==> config.mk <==
export PLATFORM = asap7
export DESIGN_NAME = memory_bank_writer
export DESIGN_NICKNAME = d
export VERILOG_FILES = /design/src/rtl/memory_bank_writer.sv
export SDC_FILE = /design/constraint.sdc
export NUM_CORES = 1
export LEC_CHECK = 0
export BUFFER_PORTS_ARGS = -buffer_cell BUFx4_ASAP7_75t_R
export CORE_ASPECT_RATIO = 2
export CORE_UTILIZATION = 51
export CORNER = BC
export DETAILED_ROUTE_END_ITERATION = 8
export GPL_TIMING_DRIVEN = 0
export HOLD_SLACK_MARGIN = 10.0
export PLACE_DENSITY = 0.79
export SYNTH_ARGS = -nofsm -noshare
export SYNTH_HDL_FRONTEND = slang
export SYNTH_SLANG_ARGS = --single-unit
==> constraint.sdc <==
# times in ps, capacitances in fF
create_clock -name clk_i -period 310 [get_ports clk_i]
set_clock_uncertainty 5 [all_clocks]
set_input_delay 62 -clock clk_i [delete_from_list [all_inputs] [get_ports clk_i]]
set_output_delay 62 -clock clk_i [all_outputs]
set_load 2 [all_outputs]
==> src/rtl/memory_bank_writer.sv <==
// memory_bank_writer: writes packed words from the DRAM packer into a
// ping-pong (two-bank) BRAM, publishes per-bank full flags to the compute
// side and drops words, with a sticky overflow flag, while no bank is free.
module memory_bank_writer #(
  parameter int DATA_BITWIDTH = 163,
  parameter int ADDR_BITWIDTH = 10
) (
  input  logic                     clk_i,
  input  logic                     mem_wr_rst_i,
  input  logic [DATA_BITWIDTH-1:0] data_in_i,
  input  logic                     data_write_enable_i,
  input  logic                     start_i,
  input  logic [ADDR_BITWIDTH:0]   load_words_i,
  input  logic [1:0]               bank_release_i,
  output logic                     bram_we_o,
  output logic [ADDR_BITWIDTH:0]   bram_addr_o,
  output logic [DATA_BITWIDTH-1:0] bram_data_o,
  output logic [1:0]               bank_full_o,
  output logic                     busy_o,
  output logic                     overflow_o
);

  typedef enum logic [1:0] {
    IDLE,
    FILL,
    WAIT_BANK
  } state_t;

  // Largest load that fits one bank; larger requests are clamped to this.
  localparam logic [ADDR_BITWIDTH:0]   MAX_WORDS = {1'b1, {ADDR_BITWIDTH{1'b0}}};
  localparam logic [ADDR_BITWIDTH:0]   WORDS_ONE = (ADDR_BITWIDTH+1)'(1);
  localparam logic [ADDR_BITWIDTH-1:0] CNT_ONE   = ADDR_BITWIDTH'(1);

  state_t                   state_q;
  state_t                   state_d;
  logic [ADDR_BITWIDTH:0]   words_q;
  logic [ADDR_BITWIDTH-1:0] word_cnt_q;
  logic                     wr_bank_q;

  logic                     start_ok;
  logic [ADDR_BITWIDTH:0]   load_clamped;
  logic                     accept;
  logic                     last_word;
  logic                     complete;
  logic                     next_bank;
  logic                     next_bank_free;
  logic [1:0]               set_mask;

  // A zero-length load is meaningless, so such a start is simply ignored.
  assign start_ok       = start_i && (load_words_i != '0);
  assign load_clamped   = (load_words_i > MAX_WORDS) ? MAX_WORDS : load_words_i;
  // Words are only ever taken while filling; no backpressure exists upstream.
  assign accept         = (state_q == FILL) && data_write_enable_i;
  assign last_word      = ({1'b0, word_cnt_q} == (words_q - WORDS_ONE));
  assign complete       = accept && last_word;
  assign next_bank      = ~wr_bank_q;
  // A release arriving together with the completion already frees the bank.
  assign next_bank_free = !bank_full_o[next_bank] || bank_release_i[next_bank];
  assign set_mask       = complete ? (wr_bank_q ? 2'b10 : 2'b01) : 2'b00;

  // State register.
  always_ff @(posedge clk_i) begin
    if (mem_wr_rst_i) begin
      state_q <= IDLE;
    end else begin
      state_q <= state_d;
    end
  end

  // Next-state logic: fill until both banks are full, then wait for a release.
  always_comb begin
    state_d = state_q;
    case (state_q)
      IDLE: begin
        if (start_ok) state_d = FILL;
      end
      FILL: begin
        if (complete) state_d = next_bank_free ? FILL : WAIT_BANK;
      end
      WAIT_BANK: begin
        if (bank_release_i[wr_bank_q] && bank_full_o[wr_bank_q]) state_d = FILL;
      end
      default: state_d = IDLE;
    endcase
  end

  // Output decode: busy whenever a load session is active.
  always_comb begin
    busy_o = 1'b0;
    if ((state_q == FILL) || (state_q == WAIT_BANK)) busy_o = 1'b1;
  end

  // Datapath: BRAM write port, address counters, bank flags and overflow.
  always_ff @(posedge clk_i) begin
    if (mem_wr_rst_i) begin
      bram_we_o   <= 1'b0;
      bram_addr_o <= '0;
      bram_data_o <= '0;
      bank_full_o <= 2'b00;
      overflow_o  <= 1'b0;
      words_q     <= '0;
      word_cnt_q  <= '0;
      wr_bank_q   <= 1'b0;
    end else begin
      bram_we_o <= accept;
      if (accept) begin
        bram_data_o <= data_in_i;
        bram_addr_o <= {wr_bank_q, word_cnt_q};
        if (last_word) begin
          word_cnt_q <= '0;
          wr_bank_q  <= ~wr_bank_q;
        end else begin
          word_cnt_q <= word_cnt_q + CNT_ONE;
        end
      end
      if ((state_q == IDLE) && start_ok) begin
        words_q    <= load_clamped;
        word_cnt_q <= '0;
        wr_bank_q  <= 1'b0;
      end
      if ((state_q == WAIT_BANK) && data_write_enable_i) begin
        overflow_o <= 1'b1;
      end
      bank_full_o <= (bank_full_o & ~bank_release_i) | set_mask;
    end
  end

endmodule
==> asap7_excerpts/config.mk <==
# Some lines of asap7/config.mk
# The design's config.mk overrides what is set with ?=.
export DONT_USE_CELLS          = *x1p*_ASAP7* *xp*_ASAP7*
export DONT_USE_CELLS          += SDF* ICG*
export MIN_ROUTING_LAYER       ?= M2
export MIN_CLK_ROUTING_LAYER   ?= M4
export MAX_ROUTING_LAYER       ?= M7
==> asap7_excerpts/tech.lef <==
# Some lines of asap7/lef/asap7_tech_1x_201209.lef
LAYER M1
  TYPE ROUTING ;
  DIRECTION VERTICAL ;
  PITCH 0.036 ;
  WIDTH 0.018 ;
END M1
LAYER M2
  TYPE ROUTING ;
  DIRECTION HORIZONTAL ;
  WIDTH 0.018 ;
  PITCH 0.045 0.036 ;
END M2
LAYER M3
  TYPE ROUTING ;
  DIRECTION VERTICAL ;
  PITCH 0.036 ;
  WIDTH 0.018 ;
END M3
LAYER M4
  TYPE ROUTING ;
  DIRECTION HORIZONTAL ;
  PITCH 0.048 ;
  WIDTH 0.024 ;
END M4
LAYER M5
  TYPE ROUTING ;
  DIRECTION VERTICAL ;
  PITCH 0.048 ;
  WIDTH 0.024 ;
END M5
LAYER M6
  TYPE ROUTING ;
  DIRECTION HORIZONTAL ;
  PITCH 0.064 ;
  WIDTH 0.032 ;
END M6
LAYER M7
  TYPE ROUTING ;
  DIRECTION VERTICAL ;
  PITCH 0.064 ;
  WIDTH 0.032 ;
  TYPE ROUTING ;
  DIRECTION VERTICAL ;
END M7
# Some lines of asap7/lef/asap7sc7p5t_28_R_1x_220121a.lef
SITE asap7sc7p5t
  CLASS CORE ;
  SIZE 0.054 BY 0.270 ;
END asap7sc7p5t
==> asap7_excerpts/setRC.tcl <==
# Some lines of asap7/setRC.tcl
# Resistance in kohm and capacitance in fF, per um of wire. Final timing uses extracted values instead.
set_layer_rc -layer M2 -resistance 4.62311E-02 -capacitance 1.84542E-01
set_layer_rc -layer M3 -resistance 3.63251E-02 -capacitance 1.53955E-01
set_layer_rc -layer M4 -resistance 2.03083E-02 -capacitance 1.89434E-01
set_layer_rc -layer M5 -resistance 1.93005E-02 -capacitance 1.71593E-01
set_layer_rc -layer M6 -resistance 1.18619E-02 -capacitance 1.76146E-01
set_layer_rc -layer M7 -resistance 1.25311E-02 -capacitance 1.47030E-01
set_wire_rc -signal -resistance 3.23151E-02 -capacitance 1.73323E-01
set_wire_rc -clock -resistance 5.13971E-02 -capacitance 1.44549E-01
==> asap7_excerpts/cells.lib <==
/* Parts of the Liberty data used for synthesis and timing (excerpt, values as in the source). It
   holds, for a selection of cell families, the type with the most total area after synthesis (run
   1). Some cells of the worst setup path after synthesis (run 1) are included. Some of that path's
   arcs have their delay table, in full. The other tables are samples, cut to their first index
   points. Units and nominal conditions, the same in each file, are given once. Everything else is
   left out. */
/* asap7/lib/NLDM/asap7sc7p5t_INVBUF_RVT_FF_nldm_220122.lib.gz */
library (asap7sc7p5t_INVBUF_RVT_FF_nldm_211120) {
  delay_model : table_lookup;
  capacitive_load_unit (1,ff);
  leakage_power_unit : "1pW";
  time_unit : "1ps";
  voltage_unit : "1V";
  nom_temperature : 0;
  nom_voltage : 0.77;
  operating_conditions (PVT_0P77V_0C) {
    process : 1;
    temperature : 0;
    voltage : 0.77;
  }
  lu_table_template (delay_template_7x7_x1) {
    variable_1 : input_net_transition;
    variable_2 : total_output_net_capacitance;
  }
  cell (INVx1_ASAP7_75t_R) {
    area : 0.04374;
    pin (Y) {
      direction : output;
      function : "!A";
      timing () {
        related_pin : "A";
        timing_sense : negative_unate;
        timing_type : combinational;
        cell_fall (delay_template_7x7_x1) {
          index_1 ("5, 10, 20, 40, 80, 160, 320");
          index_2 ("0.72, 1.44, 2.88, 5.76, 11.52, 23.04, 46.08");
          values ( \
            "4.69356, 6.37879, 9.72935, 16.3992, 29.7051, 56.2699, 109.458", \
            "5.91043, 7.93671, 11.3697, 17.9746, 31.2557, 57.8164, 110.967", \
            "7.4414, 10.1602, 14.3589, 21.2492, 34.4354, 61.0358, 114.182", \
            "9.35102, 13.0167, 18.6943, 27.2499, 40.9069, 67.4718, 120.526", \
            "11.6061, 16.525, 24.021, 35.6269, 53.035, 80.1167, 133.667", \
            "14.0438, 20.6049, 30.6629, 45.8437, 69.4384, 104.651, 159.314", \
            "15.9662, 24.7547, 38.2493, 58.9832, 90.5531, 137.12, 207.424" \
          );
        }
      }
    }
    pin (A) {
      direction : input;
      capacitance : 0.683716;
    }
  }
}
/* asap7/lib/NLDM/asap7sc7p5t_OA_RVT_FF_nldm_211120.lib.gz */
library (asap7sc7p5t_OA_RVT_FF_nldm_211120) {
  power_lut_template (power_template_7x7_x1) {
    variable_1 : input_transition_time;
    variable_2 : total_output_net_capacitance;
  }
  cell (OA211x2_ASAP7_75t_R) {
    area : 0.11664;
    leakage_power () {
      value : 109.87;
    }
    pin (Y) {
      direction : output;
      function : "(A1 * B * C) + (A2 * B * C)";
      internal_power () {
        related_pin : "C";
        when : "(!A1 * A2 * B)";
        rise_power (power_template_7x7_x1) {
          index_1 ("5, 10");
          index_2 ("1.44, 2.88");
          values ( \
            "0.241871, 0.248194", \
            "0.239628, 0.245737" \
          );
        }
      }
    }
    pin (A1) {
      direction : input;
      capacitance : 0.541166;
    }
    pin (A2) {
      direction : input;
      capacitance : 0.570419;
    }
    pin (B) {
      direction : input;
      capacitance : 0.437017;
    }
    pin (C) {
      direction : input;
      capacitance : 0.447261;
    }
  }
}
/* asap7/lib/NLDM/asap7sc7p5t_SIMPLE_RVT_FF_nldm_211120.lib.gz */
library (asap7sc7p5t_SIMPLE_RVT_FF_nldm_250407) {
  lu_table_template (delay_template_7x7) {
    variable_1 : input_net_transition;
    variable_2 : total_output_net_capacitance;
  }
  cell (AND3x2_ASAP7_75t_R) {
    area : 0.10206;
    pin (Y) {
      direction : output;
      function : "(A * B * C)";
      timing () {
        related_pin : "C";
        timing_sense : positive_unate;
        timing_type : combinational;
        cell_rise (delay_template_7x7) {
          index_1 ("5, 10, 20, 40, 80, 160, 320");
          index_2 ("1.44, 2.88, 5.76, 11.52, 23.04, 46.08, 92.16");
          values ( \
            "20.8595, 23.7911, 28.6501, 37.0738, 52.7043, 83.2407, 144.086", \
            "21.5565, 24.4839, 29.3456, 37.7633, 53.3973, 83.9436, 144.774", \
            "22.8341, 25.763, 30.6164, 39.0352, 54.6688, 85.2211, 146.055", \
            "24.8464, 27.8319, 32.7705, 41.267, 56.9442, 87.4818, 148.321", \
            "27.9655, 31.0326, 36.036, 44.6269, 60.4475, 91.0697, 151.908", \
            "32.5601, 35.8158, 40.9738, 49.7267, 65.5362, 96.2103, 157.218", \
            "38.5549, 42.1204, 47.6565, 56.7682, 72.9357, 103.655, 164.643" \
          );
        }
      }
    }
    pin (A) {
      direction : input;
      capacitance : 0.654126;
    }
    pin (B) {
      direction : input;
      capacitance : 0.612335;
    }
    pin (C) {
      direction : input;
      capacitance : 0.645518;
    }
  }
  cell (OR2x2_ASAP7_75t_R) {
    area : 0.08748;
    cell_leakage_power : 106.799;
    leakage_power () {
      value : 106.799;
    }
    pin (Y) {
      direction : output;
      function : "(A) + (B)";
    }
    pin (A) {
      direction : input;
      capacitance : 0.574119;
    }
    pin (B) {
      direction : input;
      capacitance : 0.572042;
    }
  }
  cell (OR3x1_ASAP7_75t_R) {
    area : 0.08748;
    pin (Y) {
      direction : output;
      function : "(A) + (B) + (C)";
      timing () {
        related_pin : "C";
        timing_sense : positive_unate;
        timing_type : combinational;
        cell_fall (delay_template_7x7) {
          index_1 ("5, 10, 20, 40, 80, 160, 320");
          index_2 ("0.72, 1.44, 2.88, 5.76, 11.52, 23.04, 46.08");
          values ( \
            "19.7481, 22.3152, 26.5745, 33.9556, 47.627, 74.3527, 127.546", \
            "20.6325, 23.1986, 27.4568, 34.8433, 48.5186, 75.2448, 128.466", \
            "22.3352, 24.8895, 29.1497, 36.5426, 50.231, 76.9363, 130.167", \
            "24.8863, 27.5249, 31.9081, 39.4055, 53.1461, 79.8719, 133.097", \
            "28.8688, 31.6153, 36.1276, 43.787, 57.6517, 84.5071, 137.781", \
            "35.5537, 38.5003, 43.2339, 51.0964, 65.1403, 92.0723, 145.468", \
            "46.9844, 50.262, 55.4162, 63.687, 78.1133, 105.19, 158.615" \
          );
        }
      }
    }
    pin (A) {
      direction : input;
      capacitance : 0.653695;
    }
    pin (B) {
      direction : input;
      capacitance : 0.613187;
    }
    pin (C) {
      direction : input;
      capacitance : 0.646268;
    }
  }
}
/* asap7/lib/NLDM/asap7sc7p5t_SEQ_RVT_FF_nldm_220123.lib */
library (asap7sc7p5t_SEQ_RVT_FF_nldm_220123) {
  power_lut_template (passive_power_template_7x1) {
    variable_1 : input_transition_time;
  }
  cell (DFFHQNx1_ASAP7_75t_R) {
    area : 0.2916;
    leakage_power () {
      value : 150.698;
    }
    pin (QN) {
      direction : output;
      function : "IQN";
    }
    pin (CLK) {
      direction : input;
      capacitance : 0.52201;
      internal_power () {
        when : "(!D * !QN)";
        fall_power (passive_power_template_7x1) {
          index_1 ("5, 10, 20");
          values ( \
            "0.729938, 0.724046, 0.718802" \
          );
        }
      }
    }
    pin (D) {
      direction : input;
      capacitance : 0.62135;
    }
    ff (IQN,IQNN) {
      clocked_on : "CLK";
      next_state : "!D";
    }
  }
}
# Use of the excerpt's cells after synthesis (run 1)
# lib_cell count total_area_um2
set synth_cells_by_type {}
lappend synth_cells_by_type {DFFHQNx1 202 58.903}
lappend synth_cells_by_type {OA211x2 174 20.295}
lappend synth_cells_by_type {OR2x2 166 14.522}
lappend synth_cells_by_type {INVx1 197 8.617}
lappend synth_cells_by_type {AND3x2 5 0.510}
lappend synth_cells_by_type {OR3x1 5 0.437}
lappend synth_cells_by_type {{types not in the excerpt (34)} 195 20.266}
lappend synth_cells_by_type {{all cells} 944 123.551}

# Cell delays on the worst setup path before layout (run 1)
# OpenSTA, ideal clock, no wires.
dict set report synth_path_start {
  kind {input -> register}
  port_arrival_ps 62.0
}
# lib_cell arc edge_in_out in_slew_ps fanout load_fF cell_delay_ps
set synth_path_arcs {}
lappend synth_path_arcs {INVx1 {A -> Y} {rise -> fall} 0.0 1 0.65 3.3}
lappend synth_path_arcs {OR3x1 {C -> Y} {fall -> fall} 3.7 2 1.10 20.9}
lappend synth_path_arcs {OR5x2 {D -> Y} {fall -> fall} 10.4 6 4.59 46.3}
lappend synth_path_arcs {OR5x1 {E -> Y} {fall -> fall} 22.6 2 1.69 38.2}
lappend synth_path_arcs {XOR2x2 {B -> Y} {fall -> rise} 16.7 1 0.65 25.9}
lappend synth_path_arcs {AND3x2 {C -> Y} {rise -> rise} 6.9 1 0.62 19.5}
dict set report synth_capture {
  t_arrival_ps 216.1
  required_ps 289.8
  path_slack_ps 73.7
}

==> results.rst, run 1 <==
.. list-table::
   :header-rows: 1

   * - Metric
     - Value
   * - Status
     - finished clean
   * - Xor/xnor share of the synthesized area
     - about 2.7%
   * - RSZ-0062 raised after global routing
     - false
   * - Summed negative setup slack over all endpoints
     - 0 ps
   * - Time the final worst path needs with I/O delays and setup
     - around 230 ps
   * - Routed vias/inst
     - ~6.4
   * - Setup Fix Bufs, Post-CTS
     - 0
   * - Final Core Density
     - between 70% and 80%
   * - Switch share
     - 25.27%
   * - Sort of element at the start of the critical path
     - flop
   * - Final setup viols
     - 0
   * - Signed area change from the synthesized netlist to the final layout
     - 36.44%
   * - Max-slew headroom at the worst pin
     - 84.60%
   * - Die outline width
     - ~13 microns
   * - Unique masters post-synth
     - 40
   * - Die footprint
     - 312.3 sq um
   * - Routed wire per std cell
     - around 2.2 microns
   * - Area used by sequential logic in the layout
     - 58.90 sq um
   * - Max-capacitance violation count
     - 0
   * - Netlist area before placement
     - about 120 sq um
   * - Core region area
     - between 200 and 250 sq um
   * - Number of global-route vias before repair
     - between 9000 and 10000
   * - Register bit total from synthesis
     - about 200
   * - Area occupied by multi-input gates
     - 50.59 sq um
   * - Yosys warning count
     - 1
   * - Start-to-end type of the worst setup path
     - reg -> reg
   * - Number of DRC markers after the initial detailed-route iteration
     - ~150
   * - Routed wire length
     - about 3.2 mm
   * - Source of the worst hold timing path
     - load_words_i[6]
   * - Worst slack at placement
     - ~38 ps
   * - Arrival time of data at the critical path endpoint
     - 279 ps
   * - Worst IR Drop VDD
     - 0.01154 V
   * - Number of buffers added by the clock tree synthesis step
     - 11
   * - Reported leakage power
     - 114.4 nW
   * - Synth top cells by count
     - 202 x DFFHQNx1, 197 x INVx1, 174 x OA211x2, 166 x OR2x2, 65 x BUFx2
   * - Synth Flop Type
     - DFFHQNx1
   * - Power density cells
     - around 15000 nW/um^2
   * - Post-Syn Instances
     - between 900 and 1000
   * - Total count of hold-check failures in the final report
     - 0
   * - M4 routed wirelength
     - between 300 and 400 microns
   * - CTS root buffer
     - BUFx8
   * - Cell type with the highest aggregate area in the netlist
     - DFFHQNx1
   * - Post-cts sizing count
     - 0
   * - Overall power after layout
     - about 0.0025 W
   * - Required time of the critical path
     - roughly 360 ps
   * - H-tree depth reported by CTS
     - 1
   * - Synthesized area per cell
     - between 0.1 and 0.15 sq um
   * - Initial DRT Pass Iterations
     - 3
   * - Portion of synthesized cell area occupied by the leading cell type
     - 47.68%
   * - Final-stage net count
     - about 1500
   * - Worst hold path type
     - in -> reg
   * - HPWL after detailed placement
     - ~2.7 mm
   * - Max-slew violation count
     - 0
   * - Via count
     - around 9500
   * - Share of post-route cells with drive strength above 1
     - about 63%
   * - Antenna Cells
     - 0
   * - Arithmetic-cell share of the synthesized area counting full adders, half adders and majority gates
     - 0%
   * - Aggregate global routing overflow
     - 0
   * - Power share of the combinational group
     - a little over a quarter
   * - Critical path capture point type
     - flop
   * - Wire length of the first global-routing pass
     - roughly 4.8 mm
   * - Post-route cell area
     - 168.6 sq um
   * - Total number of placement rows
     - a little over 80
   * - Maximum net fanout on the critical path
     - 8
   * - M3 wire len
     - around 1.5 mm
   * - Total routed wire length on the M2 layer
     - roughly 1 mm
   * - Transition time at the pin with the least slew margin
     - approximately 50 ps
   * - Placer's final routability congestion estimate
     - ~0.55
   * - IO Port Bufs
     - between 300 and 400
   * - Cell with the most instances after synthesis
     - DFFHQNx1
   * - Cell area reported after detailed placement
     - roughly 160 sq um
   * - Final worst-path cycle share
     - 75.52%
   * - Cell-internal power
     - approximately 0.0018 W
   * - Remaining antenna violation count after routing
     - 0
   * - Main combinational cell family by area after synthesis
     - compound AO/OA/AOI/OAI gates
   * - Highest clock rate
     - approximately 4300 MHz
   * - Part of the Yosys area used for sequential elements
     - a little under half
   * - Starting density of the core
     - between 50% and 60%
   * - Simple logic cell fraction of the synthesized area
     - between 10% and 20%
   * - Clk Latency, worst-skew pair
     - just under 60 ps
   * - Start point of the critical path
     - state_q[1]
   * - CTS tree
     - done
   * - Total number of clock tree sinks
     - 202
   * - Number of remaining DRC errors
     - 0
   * - FFs w/ async S/R, synth
     - 0%
   * - Register share of total power
     - 46.1%
   * - # hold bufs at CTS
     - 0
   * - Clk network pwr share
     - between 20% and 30%
   * - Final setup margin
     - between 70 and 80 ps
   * - Compound-gate portion of the synthesized area
     - about 19%
   * - RR Startpoint
     - state_q[1]
   * - Clock transition at the register clock pins on the worst setup and hold paths after CTS
     - approximately 16 ps
   * - Die H
     - 24.01 microns
   * - Number of top-level pins
     - 359
   * - Gr usage total
     - between 10% and 20%
   * - Max Buffers Root-to-Sink
     - 3
   * - Pin count of the biggest net entering global routing
     - 28
   * - Syn Nets
     - 1124
   * - Fill count
     - 1257
   * - Net Sw Power
     - between 0.0006 and 0.0007 W
   * - Area contributors post-synth
     - DFFHQNx1 48%, OA211x2 16%, OR2x2 12%
==> power by group through the flow <==
stage	combinational, W	sequential, W	clock [W]
final	0.000657	0.00114	0.000669
after global routing	0.000685	0.00114	0.000698
after CTS	0.000663	0.00114	0.000675
after detailed placement	0.000660	0.00117	0
after global placement	0.000657	0.00117	0
after floorplan	0.000382	0.00117	0
==> placed cells by master (no fill, tap or decap), drive strengths merged, types with 2 or more instances in the layout <==
| cell | netlist | routed |
|---|---|---|
| NOR3 | 2 | 2 |
| OR3 | 5 | 5 |
| BUF | 70 | 443 |
| INV | 198 | 198 |
| AND5 | 4 | 4 |
| NAND3 | 2 | 2 |
| DFFHQN | 202 | 202 |
| AO22 | 4 | 4 |
| AND2 | 6 | 6 |
| OR2 | 166 | 166 |
| AND3 | 16 | 16 |
| OA21 | 5 | 5 |
| OR4 | 7 | 7 |
| OAI21 | 3 | 3 |
| OA211 | 174 | 174 |
| NOR2 | 8 | 8 |
| AOI21 | 2 | 2 |
| NAND2 | 17 | 17 |
| AND4 | 12 | 12 |
| XOR2 | 9 | 9 |
| XNOR2 | 12 | 12 |
| OR5 | 4 | 4 |
| AO32 | 4 | 4 |
| AO21 | 6 | 6 |
==> cells by family after synthesis <==
kind of cell	Yosys count
DFF	202
xor gates and xnor gates	21
buffers and inverters	268
and+or+nand+nor	249
AOI/OAI and AO/OA	204
==> layout make-up <==
type                            instances  area share [%]
Inverter                              198           5.163
Sequential cell                       202           34.94
Clock buffer                           16           2.292
Multi-Input combinational cell        474           30.01
Tap cell                              162           2.802
Timing Repair Buffer                  357           21.61
Buffer                                 70           3.174
==> flip-flops by register name, indices dropped and copies added, names as in the netlist <==
register and cells:
overflow_o 1, bram_we_o 1, state_q 2, bram_data_o 163, words_q 11, wr_bank_q 1
bank_full_o 2, word_cnt_q 10, bram_addr_o 11
==> metrics by stage <==
step / std cells / hold slack [ps]
global placement: 1463 / 41.45
floorplan: 944 / 44.35
CTS: 1479 / 13.72
global route: 1479 / 12.95
finish: 1479 / 14.71
detailed placement: 1463 / 41.46
==> path summary, 6_finish.rpt <==
kind / slack [ps] / cells past startpoint / endpoint
setup reg to reg: 76 / 7 / word_cnt_q[9]
setup / recovery: 76 / 7 / word_cnt_q[9]
hold / removal: 15 / 2 / words_q[6]
hold reg to reg: 42 / 2 / overflow_o
==> routing by layer <==
layer / track usage [%] / part of all wire [%] / vias up
M1: - / - / 3790
M2: 22.20 / 31 / 4871
M3: 25.28 / 48 / 613
M4: 5.060 / 12 / 213
M5: 7.009 / 9.5 / 2
M6: 0 / 0 / 0
M7: 0 / 0 / -
==> critical path, stage by stage, from the launching register on <==
cell      delay (ps)
DFFHQNx1          39
BUFx6f            17
INVx4              6
OR3x1             21
OR5x2             49
OR5x1             40
XOR2x2            27
AND3x2            20
(Power assumes the default switching activity.)
==> run 2, diff against run 1 <==
--- a/config.mk
+++ b/config.mk
@@ -7,12 +7,12 @@
 export LEC_CHECK = 0
 export BUFFER_PORTS_ARGS = -buffer_cell BUFx4_ASAP7_75t_R
 export CORE_ASPECT_RATIO = 2
-export CORE_UTILIZATION = 51
+export CORE_UTILIZATION = 46
 export CORNER = BC
 export DETAILED_ROUTE_END_ITERATION = 8
 export GPL_TIMING_DRIVEN = 0
 export HOLD_SLACK_MARGIN = 10.0
-export PLACE_DENSITY = 0.79
+export PLACE_DENSITY = 0.75
 export SYNTH_ARGS = -nofsm -noshare
 export SYNTH_HDL_FRONTEND = slang
 export SYNTH_SLANG_ARGS = --single-unit
==> constraint.sdc (replaced) <==
# times in ps, capacitances in fF
create_clock -name clk_i -period 210 [get_ports clk_i]
set_clock_uncertainty 5 [all_clocks]
set_input_delay 42 -clock clk_i [delete_from_list [all_inputs] [get_ports clk_i]]
set_output_delay 42 -clock clk_i [all_outputs]
set_load 2 [all_outputs]
==> run 2 against run 1 <==
  * The run now ends with setup timing unresolved
  * Critical path type unchanged
  * Critical path depth increased by 1
  * Critical endpoint is now word_cnt_q[1]
  * Clock power up 47%
  * Sequential share of layout area decreased by 0.83 points
  * Register-to-register slack got worse by 93 ps
  * Global-route usage is 0.64 points lower
  * Largest cell class unchanged
==> results.rst, run 2 (synthesis gave the netlist of run 1 again) <==
.. list-table::
   :header-rows: 1

   * - Metric
     - Value
   * - Global-route track usage on M4
     - ~5.2%
   * - Sort of element at the start of the critical path
     - flop
   * - Violations in the final reports
     - setup timing
   * - Reported leakage power
     - 118.8 nW
   * - Non-Filler Instances
     - around 1500
   * - RSZ-0062 raised after global routing
     - true
   * - Global-route track usage on M3
     - between 20 and 25%
   * - Post-route cell area
     - 172.8 sq um
   * - Fill count
     - between 1000 and 1500
   * - Routed wire length
     - between 3 and 4 mm
   * - Remaining antenna violation count after routing
     - 0
   * - Arrival time of data at the critical path endpoint
     - about 280 ps
   * - Number of global-route vias before repair
     - 9453
   * - Via count
     - a little under 10000
   * - Routed wire per std cell
     - ~2.2 microns
   * - Initial DRT Pass Iterations
     - 4
   * - Highest-count cells in the layout ignoring fill and taps
     - 356 x BUFx4, 198 x DFFHQNx1, 197 x INVx1, 174 x OA211x2, 166 x OR2x2
   * - Die H
     - roughly 25 microns
   * - Required time of the critical path
     - about 260 ps
   * - Maximum net fanout on the critical path
     - 5
   * - Most common cell after layout, fill and taps aside
     - BUFx4
   * - RR Startpoint
     - words_q[3]
   * - Cell area reported after detailed placement
     - between 150 and 200 sq um
   * - Post-placement cell count
     - 1471
   * - Flip-flop count of the largest register after layout
     - approximately 160
   * - Peak-usage layer in the global routing report
     - M3
   * - Total number of clock tree sinks
     - around 200
   * - Clk Latency, worst-skew pair
     - slightly above 60 ps
   * - Status
     - finished, violations left
   * - Number of cells traversed by the worst register-to-register path
     - 8
   * - Die footprint
     - between 300 and 400 sq um
   * - Routed vias/inst
     - approximately 6.4
   * - Power density cells
     - 21130 nW/um^2
   * - Highest clock rate
     - about 4400 MHz
   * - Largest reg by FF count
     - bram_data_o
   * - Overall power after layout
     - between 0.003 and 0.004 W
   * - Worst IR Drop VDD
     - roughly 0.0083 V
   * - Total number of placement rows
     - 85
   * - Final setup margin
     - -17.02 ps
   * - Number of DRC markers after the initial detailed-route iteration
     - ~180
   * - Max-capacitance violation count
     - 0
   * - HPWL after detailed placement
     - roughly 2.7 mm
   * - Max-slew headroom at the worst pin
     - 82.01%
   * - Flop-to-flop setup slack
     - -17 ps
   * - M2 track utilization from global routing
     - approximately a fifth
   * - IO Port Bufs
     - ~360
   * - Number of buffers added by the clock tree synthesis step
     - 11
   * - Core region area
     - between 200 and 300 sq um
   * - Wire length of the first global-routing pass
     - ~5.0 mm
   * - CTS root buffer
     - BUFx8
   * - Transition time at the pin with the least slew margin
     - 57.57 ps
   * - Signed area change from the synthesized netlist to the final layout
     - 39.90%
   * - Placer's final routability congestion estimate
     - 0.5733
   * - Die outline width
     - 13.59 microns
   * - Max-slew violation count
     - 0
   * - Worst Hold Depth
     - 4
   * - Critical path capture point type
     - flop
   * - Aggregate global routing overflow
     - 0
   * - Pin count of the biggest net entering global routing
     - 30
   * - Final-stage net count
     - 1534
   * - H-tree depth reported by CTS
     - 1
   * - Final setup viols
     - around 120
   * - Source of the worst hold timing path
     - load_words_i[0]
   * - Number of remaining DRC errors
     - 0
   * - Largest registers
     - bram_data_o (163), bram_addr_o (11), words_q (11)
   * - CTS tree
     - done
   * - Worst hold path type
     - in -> reg
   * - Antenna Cells
     - 0
   * - Time the final worst path needs with I/O delays and setup
     - between 200 and 250 ps
   * - Starting density of the core
     - a little under half
   * - Gr usage total
     - approximately 12%
   * - End of the worst register-to-register path
     - word_cnt_q[1]
   * - Sink of the worst hold path
     - words_q[0]
   * - Share of post-route cells with drive strength above 1
     - 64.87%
   * - Clock transition at the register clock pins on the worst setup and hold paths after CTS
     - around 17 ps
   * - Number of top-level pins
     - around 360
   * - Final worst-path cycle share
     - 108.1%
   * - Max Buffers Root-to-Sink
     - 3
   * - Start-to-end type of the worst setup path
     - reg -> reg
   * - Total count of hold-check failures in the final report
     - 0
[run 2: changes by cell type in the layout (fill, tap and decap cells not counted), sizes merged]
cell     delta
BUF        +40
CKINVDC     +1
[run 2: how the worst max path moves through the flow]
stage | startpoint | endpoint | slack (ps) | cells past startpoint
after floorplan | state_q[1] | word_cnt_q[9] | -11 | 7
after global placement | load_words_i[0] | word_cnt_q[2] | -40 | 7
after detailed placement | load_words_i[0] | word_cnt_q[4] | -41 | 7
after CTS | state_q[1] | word_cnt_q[9] | -12 | 7
after global routing | state_q[1] | word_cnt_q[9] | -20 | 7
final | words_q[3] | word_cnt_q[1] | -17 | 8
[run 2: metrics by stage]
stage	setup slack, ps	hold slack [ps]	utilization (%)	setup TNS [ps]
after global placement	-40.34	41.39	62.23	-3448
after floorplan	-11.39	39.60	-	-53.02
after CTS	-12.41	11.06	64.86	-431.0
final	-17.02	13.66	65.17	-693.4
after detailed placement	-41.17	41.49	62.23	-3530
after global routing	-19.53	11.82	65.17	-1376
[run 2: critical path, stage by stage (launching register included)]
cell and delay (ps):
DFFHQNx1 43, BUFx3 17, AND4x1 29, XNOR2x2 27, OA21x2 18, AO21x1 15, OR4x1 33, BUFx3 20
AND3x2 13
[run 2: per-layer routing]
metal	routed length (microns)	vias to the layer above
M7	0	-
M6	0	0
M5	272	4
M4	411	213
M3	1644	655
M2	1006	4963
M1	-	3871
[run 2: timing repair]
action                                  CTS  global route
endpoints found under the hold margin    14             2
hold buffers                             23             2
gates cloned                              0             1
pin swaps                                 9             8
gates resized for setup                   7            14
setup buffers                            12             2
endpoints found under the setup margin  125           130
[run 2: where the power goes]
part | total (W) | internal [W] | switching [W]
clock network | 0.000983 | 0.000491 | 0.000492
logic | 0.000995 | 0.000591 | 0.000404
registers | 0.00167 | 0.00163 | 0.0000411
[run 2: area by class of cell]
| type | instances | area, sq um | share of cell area, % |
|---|---|---|---|
| inverters | 198 | 8.704 | 5.036 |
| well taps | 170 | 4.957 | 2.868 |
| flip-flops and latches | 202 | 58.96 | 34.11 |
| clock buffers | 16 | 3.747 | 2.168 |
| clock inverters | 1 | 0.3208 | 0.1856 |
| plain buffers | 70 | 5.584 | 3.231 |
| multi-input cells | 474 | 50.84 | 29.41 |
| repair buffers | 397 | 39.73 | 22.99 |
==> run 3, diff against run 2 <==
--- a/config.mk
+++ b/config.mk
@@ -7,12 +7,12 @@
 export LEC_CHECK = 0
 export BUFFER_PORTS_ARGS = -buffer_cell BUFx4_ASAP7_75t_R
 export CORE_ASPECT_RATIO = 2
-export CORE_UTILIZATION = 46
+export CORE_UTILIZATION = 30
 export CORNER = BC
 export DETAILED_ROUTE_END_ITERATION = 8
 export GPL_TIMING_DRIVEN = 0
 export HOLD_SLACK_MARGIN = 10.0
-export PLACE_DENSITY = 0.75
+export PLACE_DENSITY = 0.53
 export SYNTH_ARGS = -nofsm -noshare
 export SYNTH_HDL_FRONTEND = slang
 export SYNTH_SLANG_ARGS = --single-unit
==> run 3 against run 2 <==
  * The run still ends with setup timing unresolved
  * Fmax up 2.8%
  * Sequential share of layout area decreased by 0.41 points
  * First-iteration DRC count down 11%
  * Worst hold slack improved by 0.37 ps
  * Via count decreased by 1.9%
  * Clock power up 9.9%
  * Largest power group unchanged
  * Critical path depth down 1
  * Wire length rose by 9.3%
  * Largest cell class unchanged
  * Count of clock-buffer cells in the layout unchanged
  * Sequential cell count unchanged
  * Die area increased by 47%
  * Critical path type unchanged
  * Critical endpoint is now word_cnt_q[9]
==> results.rst, run 3 (synthesis gave the netlist of run 1 again) <==
.. list-table::
   :header-rows: 1

   * - Metric
     - Value
   * - Die outline width
     - ~16 microns
   * - Fill count
     - 2070
   * - Routed vias/inst
     - about 6.1
   * - Final setup viols
     - 15
   * - Area used by sequential logic in the layout
     - 58.96 sq um
   * - H-tree depth reported by CTS
     - 1
   * - Starting density of the core
     - between 30% and 40%
   * - Critical path capture point type
     - flop
   * - Net Sw Power
     - a little under 0.001 W
   * - Time the final worst path needs with I/O delays and setup
     - between 200 and 250 ps
   * - Pin count of the biggest net entering global routing
     - 27
   * - Routed wire per std cell
     - between 2 and 2.5 microns
   * - Power density cells
     - between 20000 and 25000 nW/um^2
   * - Total number of placement rows
     - around 110
   * - Flip-flop count of the largest register after layout
     - between 150 and 200
   * - Via count
     - approximately 9500
   * - Worst hold path type
     - in -> reg
   * - Area occupied by multi-input gates
     - 50.67 sq um
   * - Status
     - finished, violations left
   * - Gr usage total
     - 8.589%
   * - Hold slack
     - ~14 ps
   * - Required time of the critical path
     - 258 ps
   * - Share of post-route cells with drive strength above 1
     - between 60% and 70%
   * - Number of buffers added by the clock tree synthesis step
     - 12
   * - Remaining antenna violation count after routing
     - 0
   * - Largest registers
     - bram_data_o (163), bram_addr_o (11), words_q (11)
   * - Max-capacitance violation count
     - 0
   * - Sort of element at the start of the critical path
     - flop
   * - Switch share
     - a little over a quarter
   * - Max-slew headroom at the worst pin
     - between 80% and 90%
   * - Buffer and inverter count on the worst path
     - 2
   * - Number of top-level pins
     - between 300 and 400
   * - Highest-count cells in the layout ignoring fill and taps
     - 356 x BUFx4, 198 x DFFHQNx1, 197 x INVx1, 174 x OA211x2, 166 x OR2x2
   * - Max Buffers Root-to-Sink
     - 3
   * - CTS root buffer
     - BUFx8
   * - IO Port Bufs
     - 357
   * - Family with the most delay on the worst path
     - simple AND/OR/NAND/NOR gates
   * - Total count of hold-check failures in the final report
     - 0
   * - Clk network pwr share
     - between 20 and 30%
   * - Signed area change from the synthesized netlist to the final layout
     - 41.61%
   * - Power share of the combinational group
     - ~27%
   * - Slowest cell on the critical path
     - OR5x2
   * - Aggregate global routing overflow
     - 0
   * - Worst IR Drop VDD
     - 0.008347 V
   * - Total number of clock tree sinks
     - 202
   * - Core region area
     - approximately 400 sq um
   * - Die H
     - 30.70 microns
   * - Slowest Stage Delay on Critical Path
     - approximately 45 ps
   * - Routed wire length
     - 3.644 mm
   * - Clock transition at the register clock pins on the worst setup and hold paths after CTS
     - approximately 16 ps
   * - HPWL after detailed placement
     - roughly 3 mm
   * - Cell-internal power
     - 0.002775 W
   * - Initial DRT Pass Iterations
     - 4
   * - Number of remaining DRC errors
     - 0
   * - Placer's final routability congestion estimate
     - 0.5589
   * - Clk Latency, worst-skew pair
     - roughly 62 ps
   * - Arrival time of data at the critical path endpoint
     - between 200 and 300 ps
   * - Antenna Cells
     - 0
   * - Violations in the final reports
     - setup timing
   * - Start-to-end type of the worst setup path
     - reg -> reg
   * - Critical-path cell list
     - BUFx6f > INVx4 > OR3x1 > OR5x2 > OR5x1 > XOR2x2 > AND3x2
   * - Max-slew violation count
     - 0
   * - Maximum net fanout on the critical path
     - 5
   * - Wire length of the first global-routing pass
     - between 5 and 6 mm
   * - Number of DRC markers after the initial detailed-route iteration
     - between 150 and 200
   * - Most common cell after layout, fill and taps aside
     - BUFx4
   * - RSZ-0062 raised after global routing
     - true
   * - Highest clock rate
     - 4530 MHz
   * - Final-stage net count
     - ~1500
   * - Die footprint
     - about 500 sq um
   * - Final setup margin
     - -10.75 ps
   * - Summed negative setup slack over all endpoints
     - -121.9 ps
   * - Number of global-route vias before repair
     - between 9000 and 10000
   * - Register share of total power
     - between 40% and 50%
   * - Final worst-path cycle share
     - 105.1%
   * - CTS tree
     - done
   * - Largest reg by FF count
     - bram_data_o
   * - Transition time at the pin with the least slew margin
     - ~50 ps
   * - Reported leakage power
     - about 120 nW
==> run 3: cell count changes in the layout (fill, tap and decap cells not counted), moves of 2 or more <==
cell / previous run / this run
BUFx16f: 8 / 10
INVx3: 0 / 2
BUFx6f: 7 / 11
BUFx3: 23 / 18
BUFx2: 81 / 78
BUFx4f: 4 / 9
==> run 3: final timing paths <==
path / depth (start not counted) / endpoint / slack (ps) / from
setup reg to reg: 7 / word_cnt_q[9] / -11 / state_q[1]
hold reg to reg: 2 / overflow_o / 42 / overflow_o
setup / recovery: 7 / word_cnt_q[9] / -11 / state_q[1]
hold / removal: 4 / state_q[1] / 14 / mem_wr_rst_i
==> run 3: cell type report <==
| type | count | area share, % |
|---|---|---|
| plain buffers | 69 | 3.425 |
| clock buffers | 16 | 2.308 |
| clock inverters | 3 | 0.3000 |
| inverters | 198 | 4.975 |
| multi-input cells | 474 | 28.96 |
| flip-flops and latches | 202 | 33.70 |
| well taps | 210 | 3.500 |
| repair buffers | 400 | 22.83 |
==> run 3: metal layers <==
metal / routed length, microns / up-vias / track usage, %
M3: 1707 / 516 / 17.69
M2: 1255 / 4947 / 16.57
M6: 0 / 2 / 0
M5: 268 / 2 / 4.015
M7: 0 / - / 0
M1: - / 3877 / -
M4: 413 / 182 / 3.729
==> run 3: tightest hold or removal path: cells and delay by family <==
family,cells,cell delay [ps]
buffers and inverters,2,28
AND/OR/NAND/NOR,1,16
AO/OA/AOI/OAI,1,6
==> run 3: repair_timing <==
action | 4_1_cts | 5_1_grt
pin swaps | 8 | 6
endpoints found under the setup margin | 126 | 111
endpoints found under the hold margin | 14 | 0
setup buffers | 14 | 1
hold buffers | 28 | 0
resized for setup | 18 | 18
==> run 3: power by group through the flow <==
stage	combinational (W)	sequential, W	clock (W)
global placement	0.000985	0.00172	0
detailed placement	0.000987	0.00172	0
floorplan	0.000564	0.00172	0
global route	0.00105	0.00168	0.00114
CTS	0.00101	0.00168	0.00110
finish	0.00101	0.00167	0.00108
==> run 3: stage by stage <==
step / cell area [sq um] / setup slack, ps / std cells / power (W) / util, %
2_1_floorplan: 123.7 / -11.39 / 944 / 0.002284 / -
3_3_place_gp: 166.2 / -41.57 / 1511 / 0.002709 / 40.97
3_5_place_dp: 166.2 / -42.43 / 1511 / 0.002710 / 40.97
4_1_cts: 174.4 / -11.62 / 1571 / 0.003791 / 42.98
5_1_grt: 175.0 / -16.02 / 1572 / 0.003871 / 43.13
6_report: 175.0 / -10.75 / 1572 / 0.003761 / 43.13
